`config.mk`:
```
export PLATFORM = ihp-sg13g2
export DESIGN_NAME = shift_seq_ctrl
export DESIGN_NICKNAME = d
export VERILOG_FILES = /design/src/rtl/shift_seq_ctrl.sv
export SDC_FILE = /design/constraint.sdc
export NUM_CORES = 1
export LEC_CHECK = 0
export BUFFER_PORTS_ARGS = -buffer_cell sg13g2_buf_1
export CAP_MARGIN = 10
export CORE_UTILIZATION = 35
export DETAILED_ROUTE_END_ITERATION = 10
export PLACE_DENSITY = 0.61
export SYNTH_ARGS = -nofsm -noshare
export SYNTH_HDL_FRONTEND = slang
export SYNTH_SLANG_ARGS = --single-unit
```
`constraint.sdc`:
```
create_clock -name cp -period 1.1 [get_ports cp]
set_input_delay 0.33 -clock cp [delete_from_list [all_inputs] [get_ports cp]]
set_output_delay 0.33 -clock cp [all_outputs]
set_load 0.02 [all_outputs]
```
`src/rtl/shift_seq_ctrl.sv`:
```
`default_nettype none
// shift_seq_ctrl: one-command-per-start sequencer for a 74194-style 8-bit shift register.
// Optional SHIFT_ROTATE_EN: cmd 11 rotates down by N (sr = q[0]); otherwise cmd 11 is a no-op.
module shift_seq_ctrl #(
   parameter int WIDTH = 8,
   parameter int CNT_W = 4
) (
   input  logic             cp,
   input  logic             cr,
   input  logic             start,
   input  logic [1:0]       cmd,
   input  logic [CNT_W-1:0] cnt,
   input  logic [WIDTH-1:0] din,
   input  logic             ser_in,
   input  logic [WIDTH-1:0] q,
   output logic             s1,
   output logic             s0,
   output logic [WIDTH-1:0] d,
   output logic             sr,
   output logic             sl,
   output logic             busy,
   output logic             done
);

   typedef enum logic [1:0] {
      ST_IDLE  = 2'd0,
      ST_LOAD  = 2'd1,
      ST_SHIFT = 2'd2,
      ST_DONE  = 2'd3
   } state_t;

   state_t           state_q;
   logic [CNT_W-1:0] cnt_q;
   logic             s1_q;
   logic             s0_q;
   logic [WIDTH-1:0] d_q;
   logic             sr_q;
   logic             sl_q;
   logic             busy_q;
   logic             done_q;
   logic             bypass;

`ifdef SHIFT_ROTATE_EN
   logic             rot_q;
   assign bypass = (cnt == '0);
`else
   logic             unused_q;
   assign unused_q = ^q;
   assign bypass   = (cnt == '0) || (cmd == 2'b11);
`endif

   always_ff @(posedge cp or posedge cr) begin
      if (cr) begin
         state_q <= ST_IDLE;
         cnt_q   <= '0;
         s1_q    <= 1'b0;
         s0_q    <= 1'b0;
         d_q     <= '0;
         sr_q    <= 1'b0;
         sl_q    <= 1'b0;
         busy_q  <= 1'b0;
         done_q  <= 1'b0;
`ifdef SHIFT_ROTATE_EN
         rot_q   <= 1'b0;
`endif
      end else begin
         case (state_q)
            ST_IDLE: begin
               if (start) begin
                  busy_q <= 1'b1;
                  if (cmd == 2'b00) begin
                     state_q <= ST_LOAD;
                     s1_q    <= 1'b1;
                     s0_q    <= 1'b1;
                     d_q     <= din;
                  end else if (bypass) begin
                     state_q <= ST_DONE;
                     done_q  <= 1'b1;
                  end else begin
                     // cmd 01 and rotate (11) both use mode 01; cmd 10 uses mode 10
                     state_q <= ST_SHIFT;
                     cnt_q   <= cnt;
                     s1_q    <= (cmd == 2'b10);
                     s0_q    <= cmd[0];
                     sr_q    <= ser_in;
                     sl_q    <= ser_in;
`ifdef SHIFT_ROTATE_EN
                     rot_q   <= (cmd == 2'b11);
`endif
                  end
               end
            end
            ST_LOAD: begin
               state_q <= ST_DONE;
               s1_q    <= 1'b0;
               s0_q    <= 1'b0;
               d_q     <= '0;
               done_q  <= 1'b1;
            end
            ST_SHIFT: begin
               cnt_q <= cnt_q - CNT_W'(1);
               if (cnt_q == CNT_W'(1)) begin
                  state_q <= ST_DONE;
                  s1_q    <= 1'b0;
                  s0_q    <= 1'b0;
                  sr_q    <= 1'b0;
                  sl_q    <= 1'b0;
                  done_q  <= 1'b1;
`ifdef SHIFT_ROTATE_EN
                  rot_q   <= 1'b0;
`endif
               end
            end
            default: begin
               state_q <= ST_IDLE;
               busy_q  <= 1'b0;
               done_q  <= 1'b0;
            end
         endcase
      end
   end

   assign s1   = s1_q;
   assign s0   = s0_q;
   assign d    = d_q;
   assign sl   = sl_q;
   assign busy = busy_q;
   assign done = done_q;
`ifdef SHIFT_ROTATE_EN
   // Rotate feeds the bit leaving Q[0] straight back in at Q[7]
   assign sr   = rot_q ? q[0] : sr_q;
`else
   assign sr   = sr_q;
`endif

endmodule
`default_nettype wire

```
* After elaboration in Yosys (flattened, before gate mapping)
Cells that the tools add are included.
Cells by class: add/sub/neg operators 1, eq/ne operators 12, mux-type cells 32, bitwise logic cells 1, reduce and logical (&&, ||, !) cells 15
Operator list (count):
- 1-bit two-way mux | 16
- 8-bit two-way mux | 2
- 8-bit case mux with 2 select lines | 1
- 4-bit two-way mux | 3
- 2-bit inequality test (second input constant) | 6
- 4-bit AND reduction | 3
- 1-bit case mux with 3 select lines | 3
- 4-bit case mux with 2 select lines | 1
- 2-bit equality test (second input constant) | 3
- 2-bit two-way mux | 3
- 2-bit case mux with 3 select lines | 1
- 5-bit AND reduction | 1
- 4-bit by 1-bit equality test with 1-bit output (second input constant) | 1
- 2-bit logical NOT | 2
- 4-bit logical NOT | 1
- 1-bit case mux with 2 select lines | 2
- 2-bit AND reduction | 2
- 2-bit nonzero test | 2
- 4-bit by 1-bit subtractor with 4-bit output (second input constant) | 1
- 3-bit inequality test (second input constant) | 1
- 3-bit AND reduction | 1
- 3-bit nonzero test | 1
- 2-bit by 1-bit equality test with 1-bit output (second input constant) | 1
- 2-bit OR reduction | 1
- 2 further kinds | 2
Word-level totals: input bits 26, logic and storage cells 69, register bits after elaboration 19, output and inout port bits 14

* Depth between registers and ports, before layout
Gate-level depths: netlist (run 1).
depth in word-level cells 6, depth in mapped cells 5, depth with buffers taken out 4

* Least setup slack after synthesis (run 1)
No wires, ideal clock.
path kind input to register, start input cnt[2], end register cnt_q[2], data required time 0.966 ns, stages 4, arrival 0.857 ns, setup slack 0.108 ns, library setup time 0.134 ns, path buffers 0, cells stage by stage nor4_2 -> or4_1 -> nor3_2 -> nor4_2
On the way: longest elaborated chain between the ends 4, elaborated cells between the ends (all ways) 8, classes of those cells 1 x eq/ne; 4 x mux; 3 x reduce/logical
Ends and longest elaborated chain:
- start, declared | line 12 | input logic [CNT_W-1:0] cnt,
- 4-bit logical NOT / 4-bit two-way mux (equally long branches) | line 49, 76
- 1-bit logical OR / 4-bit two-way mux (equally long branches) | line 49, 71
- 2-bit inequality test (no source line) / 4-bit two-way mux (equally long branches)
- 4-bit AND reduction (no source line) / 4-bit case mux with 2 select lines (equally long branches)
- end signal, assigned | line 82 | cnt_q <= cnt;
- end signal, assigned | line 101 | cnt_q <= cnt_q - CNT_W'(1);
- end, declared | line 33 | logic [CNT_W-1:0] cnt_q;
Several ways; a longest one is shown, not always the timed one. The select of a mux whose other input is x is not followed. A chain may end at the register's enable or synchronous reset.

* Final worst setup path (run 1)
start input cmd[0], end register cnt_q[3]
On the way: longest elaborated chain between the ends 4, elaborated cells between the ends (all ways) 6, classes of those cells 3 x eq/ne; 3 x reduce/logical
Ends and longest elaborated chain:
- start, declared | line 11 | input logic [1:0] cmd,
- 2-bit equality test | line 49 | assign bypass = (cnt == '0) || (cmd == 2'b11);
- 1-bit logical OR | line 49
- 2-bit inequality test (no source line)
- 4-bit AND reduction (no source line) *
Every way passes the cells marked *; elsewhere a longest branch is shown, timed or not.

==> metrics.md, run 1 <==
| Metric | Value |
|---|---|
| CTS HTree Levels | 2 |
| CTS tree | built |
| GP Congestion | roughly 0.5 |
| Netlist cell types | 28 |
| Slew HR | 0.901 |
| Die X | between 100 and 150 µm |
| Clock share of power | 0.114 |
| Logic pwr share | 0.334 |
| Clock Sinks | 19 |
| Synth area leaders | dfrbpq_1, mux2_1, o21ai_1 |
| Drt wl/cell | 22.9 µm |
| Largest net degree at the start of global routing | 9 |
| Final Non-Filler Cells | 167 |
| Int Pwr | between 1.5 and 2 mW |
| Via/cell ratio | a little under 6 |
| Fill count | 338 |
| CP arrival | 1.03 ns |
| Unrepaired setup endpoints after global routing | no |
| Crit-path max cell delay | ~0.26 ns |
| Most used DFF post-synth | dfrbpq_1 |
| Setup crit end kind | flop |
| Initial core utilization | 0.361 |
| Drt pass-1 iters | 4 |
| Top cells by count, synth | dfrbpq_1, o21ai_1, and2_1 |
| Crit path buf inv count | 1 |
| Most numerous cell in the Yosys netlist | dfrbpq_1 |
| Drt total wl | 3.82 mm |
| Syn Inst Count | 111 |
| CP max FO | 6 |
| Tap cells | 0 |
| DRC | 0 |
| Vias | 971 |
| Final worst slack | 0.133 ns |
| Hold Crit Class | flop to flop |
| Clock Pin Slew Worst Setup and Hold Paths | 0.04 ns |
| IO Pins | 40 |
| Placed cell count | 161 |
| Antenna violations before repair | 0 |
| Core ar. | 5270 µm² |
| Syn nets | 137 |
| Synth top area share | 0.489 |
| Final Hold Vio Count | 0 |
| CTS Buf Count | 5 |
| Worst-path cell chain | buf_1, and2_1, or4_1, a221oi_1, a21oi_1 |
| Area growth, synth to finish | 23.3% |
| Die height | about 110 µm |
| Worst path slowest cell | or4_1 |
| Area of the die | about 12,000 µm² |
| Syn Std Cell Area | roughly 1900 µm² |
| GRT Util Overall | 0.0481 |
| Clock latency on the worst-skew pair | roughly 0.19 ns |
| Fmax | slightly above 1000 MHz |
| Max-cap violations | 0 |
| HPWL Detailed | 3.10 mm |
| Net switching power | 830 µW |
| Post-DRT Antenna Nets | 0 |
| Post-synth top area cell | dfrbpq_1 |
| Cell Pwr Density | 1200 nW/µm² |
| Design area | 2350 µm² |
| Post-CTS Setup Inserts | 0 |
| CP Launch Type | input port |
| Flop pwr share | 0.553 |
| Min Tclk post-route | roughly 0.97 ns |
| Final nets | 194 |
| Diodes inserted | 0 |
| CTS Buffer Depth | 2 |
| Share of layout cells above drive strength 1 | 0.108 |
| Synth Warn # | 1 |
| Sw frac | 0.295 |
| Number of core rows | 19 |
| Fin crit share | 0.879 |
| Power, Total | 2.81 mW |
| Peak supply drop | 9.29 mV |
| First-pass GRT wire length | between 6 and 7 mm |
| Layout Utilization | 0.445 |
| DRT iter0 DRCs | 51 |
| Setup Skew | between 0.002 and 0.0025 ns |
| Seq/Total Area, Yosys | 0.489 |
| LEAKAGE | 192 nW |
| Placed cell area | 2270 µm² |
| Vias in the first global route | 1,019 |
| Delay-heaviest family, CP | simple AND/OR/NAND/NOR gates |
| Data required time at the worst endpoint | 1.16 ns |
| Pre-CTS WS | -0.0524 ns |
| Port buffer count | 31 |
| Max-fanout violation count | 0 |
| #FFs+latches synth | 19 |
| Root buffer cell | buf_4 |
| Worst slew pin tran | 0.247 ns |
| Setup violators final | 0 |
| Status | finished clean |
| Total gr overflow | 0 |
| Syn avg cell area | between 15 and 20 µm² |
| Crit path kind | input port to flop |
| Max Slew Vio Count | 0 |
sequential cells by signal, summed over array words and instances (netlist names):
register	flops
s1	1
cnt_q	4
busy	1
done	1
state_q	2
s0	1
d	8
sl	1
cells in the final DEF (no fill, tap or decap), types with 6 or more instances in the layout:
| cell type | netlist | final |
|---|---|---|
| inv_1 | 7 | 8 |
| o21ai_1 | 12 | 12 |
| mux2_1 | 8 | 8 |
| nand3_1 | 6 | 6 |
| nor3_1 | 6 | 6 |
| a21oi_1 | 6 | 6 |
| and2_1 | 10 | 10 |
| buf_1 | 1 | 48 |
| dfrbpq_1 | 19 | 19 |
metrics by stage:
stage | TNS, ns | hold WS, ns
6_report | 0 | 0.294
5_1_grt | 0 | 0.330
4_1_cts | 0 | 0.298
3_5_place_dp | -0.521 | 0.286
3_3_place_gp | -0.309 | 0.288
2_1_floorplan | 0 | 0.330
power by group through the flow:
stage / logic [mW] / registers (mW) / clock network [mW]
2_1_floorplan: 0.570 / 1.65 / 0
6_report: 0.937 / 1.55 / 0.319
5_1_grt: 1.05 / 1.59 / 0.363
3_5_place_dp: 0.940 / 1.57 / 0
3_3_place_gp: 0.933 / 1.55 / 0
4_1_cts: 0.948 / 1.56 / 0.330
metal layers:
layer | track usage | wire, µm
Metal2 | 0.116 | 1920
Metal3 | 0.0811 | 1860
Metal4 | 0 | 36
Metal5 | 0 | 0
cell families after synthesis:
logic type / share of synthesized area
simple gates: 0.251
compound gates: 0.125
flops: 0.489
buf+inv: 0.0438
mux: 0.0762
xor+xnor: 0.0152
what timing repair did:
item,CTS,global route
setup endpoints to repair,0,1
gates resized for setup,0,1
hold buffers,0,0
final cells by class:
| type | count | area [µm²] | area share |
|---|---|---|---|
| clock buffer | 5 | 72.6 | 0.0309 |
| timing repair buffer | 53 | 408 | 0.174 |
| clock inverter | 1 | 5.44 | 0.00232 |
| multi-input combinational | 82 | 894 | 0.381 |
| inverter | 7 | 38.1 | 0.0162 |
| sequential | 19 | 931 | 0.396 |
path summary, 6_finish.rpt:
check	startpoint	endpoint	slack, ns	cells after the start
min in group asynchronous	cr	state_q[0]	0.52	2
hold reg to reg	done	done	0.29	2
hold / removal	done	done	0.29	2
setup reg to reg	state_q[0]	s0	0.16	5
setup / recovery	cmd[0]	cnt_q[3]	0.13	5
max in group asynchronous	cr	d[7]	0.38	3
worst reg2reg max path, stage delays in order (launching register included):
cell	delay [ns]
dfrbpq_1	0.25
buf_1	0.11
nor2_1	0.21
nand2_1	0.10
a21o_1	0.12
nand3_1	0.04
(Power assumes the default switching activity.)
==> run 2, diff against run 1 <==
ABC_AREA = 1   (was default)
==> run 2 against run 1 <==
Against the previous run: global-route usage down 0.31 points; die area down 1.6%; power up 8.5%; hold slack worse by 0.0060 ns; non-clock buffer count down 18; combinational power up 27%; via count down 5.0%.
==> metrics.md, run 2 <==
| Metric | Value |
|---|---|
| Status | finished clean (unchanged) |
| Slew HR | 0.912 (was 0.901) |
| Crit path kind | flop to flop (was input port to flop) |
| CP Launch Type | flop (was input port) |
| DRT iter0 DRCs | 48 (was 51) |
| Vias in the first global route | 974 (was 1,019) |
| Syn Std Cell Area | 1860 µm² (was 1910 µm²) |
| Antenna violations before repair | 0 (unchanged) |
| Peak supply drop | 7.39 mV (was 9.29 mV) |
| Setup crit end kind | flop (unchanged) |
| Clock Pin Slew Worst Setup and Hold Paths | 0.04 ns (about the same) |
| IO Pins | 40 (unchanged) |
| Cell Pwr Density | 1380 nW/µm² (was 1200 nW/µm²) |
| Root buffer cell | buf_4 (unchanged) |
| CTS Buffer Depth | 2 (unchanged) |
| Tap cells | 0 (unchanged) |
| Worst-path cell chain | inv_1, nor2_1, nand2_1, nand2_1, nand3_1, nor2b_1, nand2_1, nand2_1 (was buf_1, and2_1, or4_1, a221oi_1, a21oi_1) |
| Post-CTS Setup Inserts | 0 (unchanged) |
| Top cells by count, synth | nand2_1, dfrbpq_1, nand3_1 (was dfrbpq_1, o21ai_1, and2_1) |
| Post-DRT Antenna Nets | 0 (unchanged) |
| DRC | 0 (unchanged) |
| Seq/Total Area, Yosys | 0.500 (was 0.489) |
| Drt pass-1 iters | 4 (unchanged) |
| Min Tclk post-route | 0.944 ns (was 0.967 ns) |
| Setup Skew | 0.00406 ns (was 0.00246 ns) |
| Clock latency on the worst-skew pair | 0.19 ns (about the same) |
| Synth Warn # | 1 (unchanged) |
| Most used DFF post-synth | dfrbpq_1 (unchanged) |
| Synth top area share | 0.500 (was 0.489) |
| Share of layout cells above drive strength 1 | 0.0930 (was 0.108) |
| Design area | 2200 µm² (was 2350 µm²) |
| LEAKAGE | 177 nW (was 192 nW) |
| CTS HTree Levels | 2 (unchanged) |
| Area of the die | 11,600 µm² (was 11,800 µm²) |
| Synth area leaders | dfrbpq_1, nand2_1, nand3_1 (was dfrbpq_1, mux2_1, o21ai_1) |
| #FFs+latches synth | 19 (unchanged) |
| Data required time at the worst endpoint | 1.17 ns (was 1.16 ns) |
| Area growth, synth to finish | 18.3% (was 23.3%) |
| Worst slew pin tran | 0.220 ns (was 0.247 ns) |
| Worst path slowest cell | dfrbpq_1 (was or4_1) |
| Syn avg cell area | 14.1 µm² (was 17.2 µm²) |
| Syn nets | 158 (was 137) |
| Post-synth top area cell | dfrbpq_1 (unchanged) |
| CP max FO | 5 (was 6) |
| Netlist cell types | 20 (was 28) |
| Setup violators final | 0 (unchanged) |
| Max Slew Vio Count | 0 (unchanged) |
| CTS Buf Count | 5 (unchanged) |
| GP Congestion | 0.473 (was 0.514) |
| Hold buffers post-CTS | 0 (unchanged) |
| Port buffer count | 31 (unchanged) |
| Clock Sinks | 19 (unchanged) |
| HPWL Detailed | 2.79 mm (was 3.10 mm) |
| Post-CTS sizing | 0 (unchanged) |
| Number of core rows | 18 (was 19) |
| Setup TNS | 0 ns (unchanged) |
| Most common cell after layout, fill and taps aside | nand2_1 (was buf_1) |
| Max-cap violations | 0 (unchanged) |
| Number of flip-flops in the largest register | 8 (unchanged) |
| Max-fanout violation count | 0 (unchanged) |
| Drt total wl | 3.39 mm (was 3.82 mm) |
| WHS | 0.288 ns (was 0.294 ns) |
| GRT Util Overall | 0.0450 (was 0.0481) |
| Most frequent CP cell | nand2_1 |
| Commonest cells after routing, fill and taps aside | nand2_1, buf_1, dfrbpq_1 (was buf_1, dfrbpq_1, o21ai_1) |
| Drt wl/cell | 19.7 µm (was 22.9 µm) |
| Die X | 108 µm (was 109 µm) |
| Vias | 922 (was 971) |
| Unrepaired setup endpoints after global routing | no (unchanged) |
| Syn Inst Count | 132 (was 111) |
| Fill count | 323 (was 338) |
| CTS tree | built (unchanged) |
| Most numerous cell in the Yosys netlist | nand2_1 (was dfrbpq_1) |
| Initial core utilization | 0.377 (was 0.361) |
| Via/cell ratio | 5.36 (was 5.81) |
| Diodes inserted | 0 (unchanged) |
| CP arrival | 1.01 ns (was 1.03 ns) |
| Largest net degree at the start of global routing | 9 (unchanged) |
| Final nets | 199 (was 194) |
| Final Hold Vio Count | 0 (unchanged) |
| First-pass GRT wire length | 5.57 mm (was 6.31 mm) |
| Hold Crit Class | flop to flop (unchanged) |
| Total gr overflow | 0 (unchanged) |
| Fmax | 1060 MHz (was 1030 MHz) |
| Crit-path max cell delay | 0.23 ns (was 0.26 ns) |
| Fin crit share | 0.859 (was 0.879) |
| Die height | 108 µm (was 109 µm) |
| Placed cell area | 2120 µm² (was 2270 µm²) |
| Core ar. | 4930 µm² (was 5270 µm²) |
==> run 2: final timing paths <==
kind                       startpoint    endpoint  slack [ns]  cells past startpoint
min reg2reg                      done        done        0.29                      2
min in group asynchronous          cr  state_q[1]        0.56                      3
max in group asynchronous          cr    cnt_q[2]        0.48                      3
max                          cnt_q[0]          s0        0.16                      8
min                              done        done        0.29                      2
max reg2reg                  cnt_q[0]          s0        0.16                      8
==> run 2: area by class of cell <==
| type | instances | area (µm²) | area share |
|---|---|---|---|
| Inverter | 14 | 88.9 | 0.0404 |
| Timing Repair Buffer | 35 | 270 | 0.123 |
| Sequential cell | 19 | 931 | 0.423 |
| Clock buffer | 5 | 72.6 | 0.0330 |
| Multi-Input combinational cell | 98 | 833 | 0.378 |
| Clock inverter | 1 | 5.44 | 0.00247 |
==> run 2: metrics by stage <==
step / util / power (mW) / std cells / setup WS, ns
floorplan: - / 2.39 / 132 / 0.163
global placement: 0.430 / 2.72 / 166 / 0.0460
detailed placement: 0.430 / 2.75 / 166 / 0.0322
global route: 0.446 / 3.30 / 172 / 0.00211
finish: 0.446 / 3.05 / 172 / 0.156
CTS: 0.446 / 3.08 / 172 / 0.147
==> run 2: cell families after synthesis <==
family	synth area share
compound gates	0.0634
xor+xnor	0.0156
buf+inv	0.0517
flops	0.500
simple gates	0.369
==> run 2: per-layer routing <==
layer / vias to the layer above / routed length, µm / global-route usage
Metal1: 517 / - / -
Metal2: 397 / 1660 / 0.107
Metal3: 8 / 1690 / 0.0766
Metal4: 0 / 45 / 0
Metal5: - / 0 / 0
==> run 2: worst max-delay path: cells and delay by family (launching register included) <==
family | cells | cell delay (ns)
flops | 1 | 0.23
buf+inv | 1 | 0.05
simple gates | 7 | 0.55
==> run 2: power breakdown <==
group          switching, mW  total (mW)  internal (mW)
registers              0.138        1.54           1.40
clock network          0.152       0.322          0.170
logic                  0.735        1.19          0.451
total                   1.03        3.05           2.02
==> run 3, diff against run 2 <==
MAX_ROUTING_LAYER = Metal4   (was default)
PLACE_DENSITY = default   (was 0.61)
==> run 3 against run 2 <==
Against the previous run: clock power barely moved; sequential cell count did not move; final cell count did not move; combinational power barely moved; count of clock-buffer cells in the layout did not move; via count rose by 3.6%; clock skew barely moved; cell area did not move; utilization did not move; critical endpoint is now s1; largest power group unchanged.
==> metrics.md, run 3 (synthesized netlist as in run 2, its figures left out) <==
| Metric | Value |
|---|---|
| GP Congestion | 0.605 (was 0.473) |
| Total gr overflow | 0 (unchanged) |
| Die X | 108 µm (unchanged) |
| Clock share of power | 0.106 (about the same) |
| Worst-path cell chain | inv_1, nor2_1, nand2_1, nand2_1, nand3_1, nor2b_1, nand2_1, nand2_1 (unchanged) |
| Root buffer cell | buf_4 (unchanged) |
| Fin crit share | 0.855 (was 0.859) |
| Setup Skew | 0.00396 ns (was 0.00406 ns) |
| IO Pins | 40 (unchanged) |
| HPWL Detailed | 2.79 mm (about the same) |
| Logic pwr share | 0.387 (was 0.389) |
| Final Hold Vio Count | 0 (unchanged) |
| DRC | 0 (unchanged) |
| First-pass GRT wire length | 5.64 mm (was 5.57 mm) |
| Crit path kind | flop to flop (unchanged) |
| LEAKAGE | 178 nW (was 177 nW) |
| Fmax | 1060 MHz (about the same) |
| Post-CTS sizing | 0 (unchanged) |
| Post-DRT Antenna Nets | 0 (unchanged) |
| CTS Buffer Depth | 2 (unchanged) |
| Peak supply drop | 7.13 mV (was 7.39 mV) |
| Max-fanout violation count | 0 (unchanged) |
| Hold buffers post-CTS | 0 (unchanged) |
| Worst path slowest cell | dfrbpq_1 (unchanged) |
| Most frequent CP cell | nand2_1 (unchanged) |
| Unrepaired setup endpoints after global routing | no (unchanged) |
| Net switching power | 1.02 mW (was 1.03 mW) |
| Worst slew pin tran | 0.200 ns (was 0.220 ns) |
| CP Launch Type | flop (unchanged) |
| Crit-path max cell delay | 0.23 ns (about the same) |
| Drt wl/cell | 19.7 µm (unchanged) |
| Min Tclk post-route | 0.940 ns (was 0.944 ns) |
| Port buffer count | 31 (unchanged) |
| Drt pass-1 iters | 4 (unchanged) |
| Setup crit end kind | flop (unchanged) |
| Max-cap violations | 0 (unchanged) |
| CTS HTree Levels | 2 (unchanged) |
| Max Slew Vio Count | 0 (unchanged) |
| CTS Buf Count | 5 (unchanged) |
| Number of core rows | 18 (unchanged) |
| Crit path buf inv count | 1 (unchanged) |
| DRT iter0 DRCs | 77 (was 48) |
| Commonest cells after routing, fill and taps aside | nand2_1, buf_1, dfrbpq_1 (unchanged) |
| CP arrival | 1.01 ns (about the same) |
| Number of flip-flops in the largest register | 8 (unchanged) |
| Setup TNS | 0 ns (unchanged) |
| Flop pwr share | 0.507 (was 0.505) |
| Clock latency on the worst-skew pair | 0.19 ns (about the same) |
| CTS tree | built (unchanged) |
| Most common cell after layout, fill and taps aside | nand2_1 (unchanged) |
| Delay-heaviest family, CP | simple AND/OR/NAND/NOR gates (unchanged) |
| Drt total wl | 3.39 mm (unchanged) |
| Area growth, synth to finish | 18.3% (unchanged) |
| Int Pwr | 2.02 mW (about the same) |
| Die height | 108 µm (unchanged) |
| Antenna violations before repair | 0 (unchanged) |
| Final nets | 199 (unchanged) |
| Share of layout cells above drive strength 1 | 0.0930 (unchanged) |
| Core ar. | 4930 µm² (unchanged) |
| Via/cell ratio | 5.55 (was 5.36) |
| Cell Pwr Density | 1380 nW/µm² (about the same) |
| GRT Util Overall | 0.0629 (was 0.0450) |
| Status | finished clean (unchanged) |
| Data required time at the worst endpoint | 1.17 ns (about the same) |
| Clock Pin Slew Worst Setup and Hold Paths | 0.04 ns (about the same) |
| Slew HR | 0.920 (was 0.912) |
| Post-CTS Setup Inserts | 0 (unchanged) |
| Area of the die | 11,600 µm² (unchanged) |
| Setup violators final | 0 (unchanged) |
| WHS | 0.287 ns (was 0.288 ns) |
| Fill count | 321 (was 323) |
| Clock Sinks | 19 (unchanged) |
| CP max FO | 5 (unchanged) |
| Hold Crit Class | flop to flop (unchanged) |
| Diodes inserted | 0 (unchanged) |
| Sw frac | 0.335 (was 0.336) |
| Initial core utilization | 0.377 (unchanged) |
| Largest net degree at the start of global routing | 9 (unchanged) |
| Tap cells | 0 (unchanged) |
| Vias | 955 (was 922) |
| Vias in the first global route | 1,005 (was 974) |
[run 3: cell counts in the layout (fill, tap and decap cells not counted)]
No cell type changed its count.
[run 3: worst paths after layout]
kind | cells after the start | slack, ns | start | endpoint
worst max-delay path | 8 | 0.16 | cnt_q[0] | s1
worst max register to register | 8 | 0.16 | cnt_q[0] | s1
min in group asynchronous | 2 | 0.42 | cr | d[7]
worst min register to register | 2 | 0.29 | s0 | s0
max in group asynchronous | 3 | 0.45 | cr | d[0]
worst min-delay path | 2 | 0.29 | s0 | s0
[run 3: area by class of cell]
type                       instances  area [µm²]  share of cell area
sequential                        19         931               0.423
clock buffer                       5        72.6              0.0330
multi-input combinational         98         833               0.378
clock inverter                     1        5.44             0.00247
timing repair buffer              35         270               0.123
inverter                          14        88.9              0.0404
[run 3: worst reg2reg max path, stage by stage (launching register included)]
cell and delay [ns]:
dfrbpq_1 0.23, inv_1 0.05, nor2_1 0.06, nand2_1 0.07
nand2_1 0.07, nand3_1 0.13, nor2b_1 0.11, nand2_1 0.06
nand2_1 0.04
[run 3: per-stage QoR]
stage | utilization | setup WS (ns) | total power, mW | instances | cell area, µm²
after floorplan | - | 0.163 | 2.39 | 132 | 1860
after global placement | 0.430 | 0.0425 | 2.72 | 166 | 2120
after detailed placement | 0.430 | 0.0240 | 2.75 | 166 | 2120
after CTS | 0.446 | 0.156 | 3.07 | 172 | 2200
after global routing | 0.446 | 0.0349 | 3.29 | 172 | 2200
final | 0.446 | 0.160 | 3.04 | 172 | 2200
[run 3: power by group through the flow]
stage | clock [mW] | sequential, mW | combinational (mW)
detailed placement | 0 | 1.56 | 1.19
global route | 0.365 | 1.57 | 1.35
finish | 0.323 | 1.54 | 1.18
floorplan | 0 | 1.65 | 0.737
global placement | 0 | 1.54 | 1.17
CTS | 0.335 | 1.55 | 1.19
[run 3: layer usage]
layer / up-vias / global-route usage / wire length (µm)
Metal1: 517 / - / -
Metal2: 430 / 0.110 / 1620
Metal3: 8 / 0.0753 / 1740
Metal4: 0 / 0 / 29
Metal5: - / - / 0
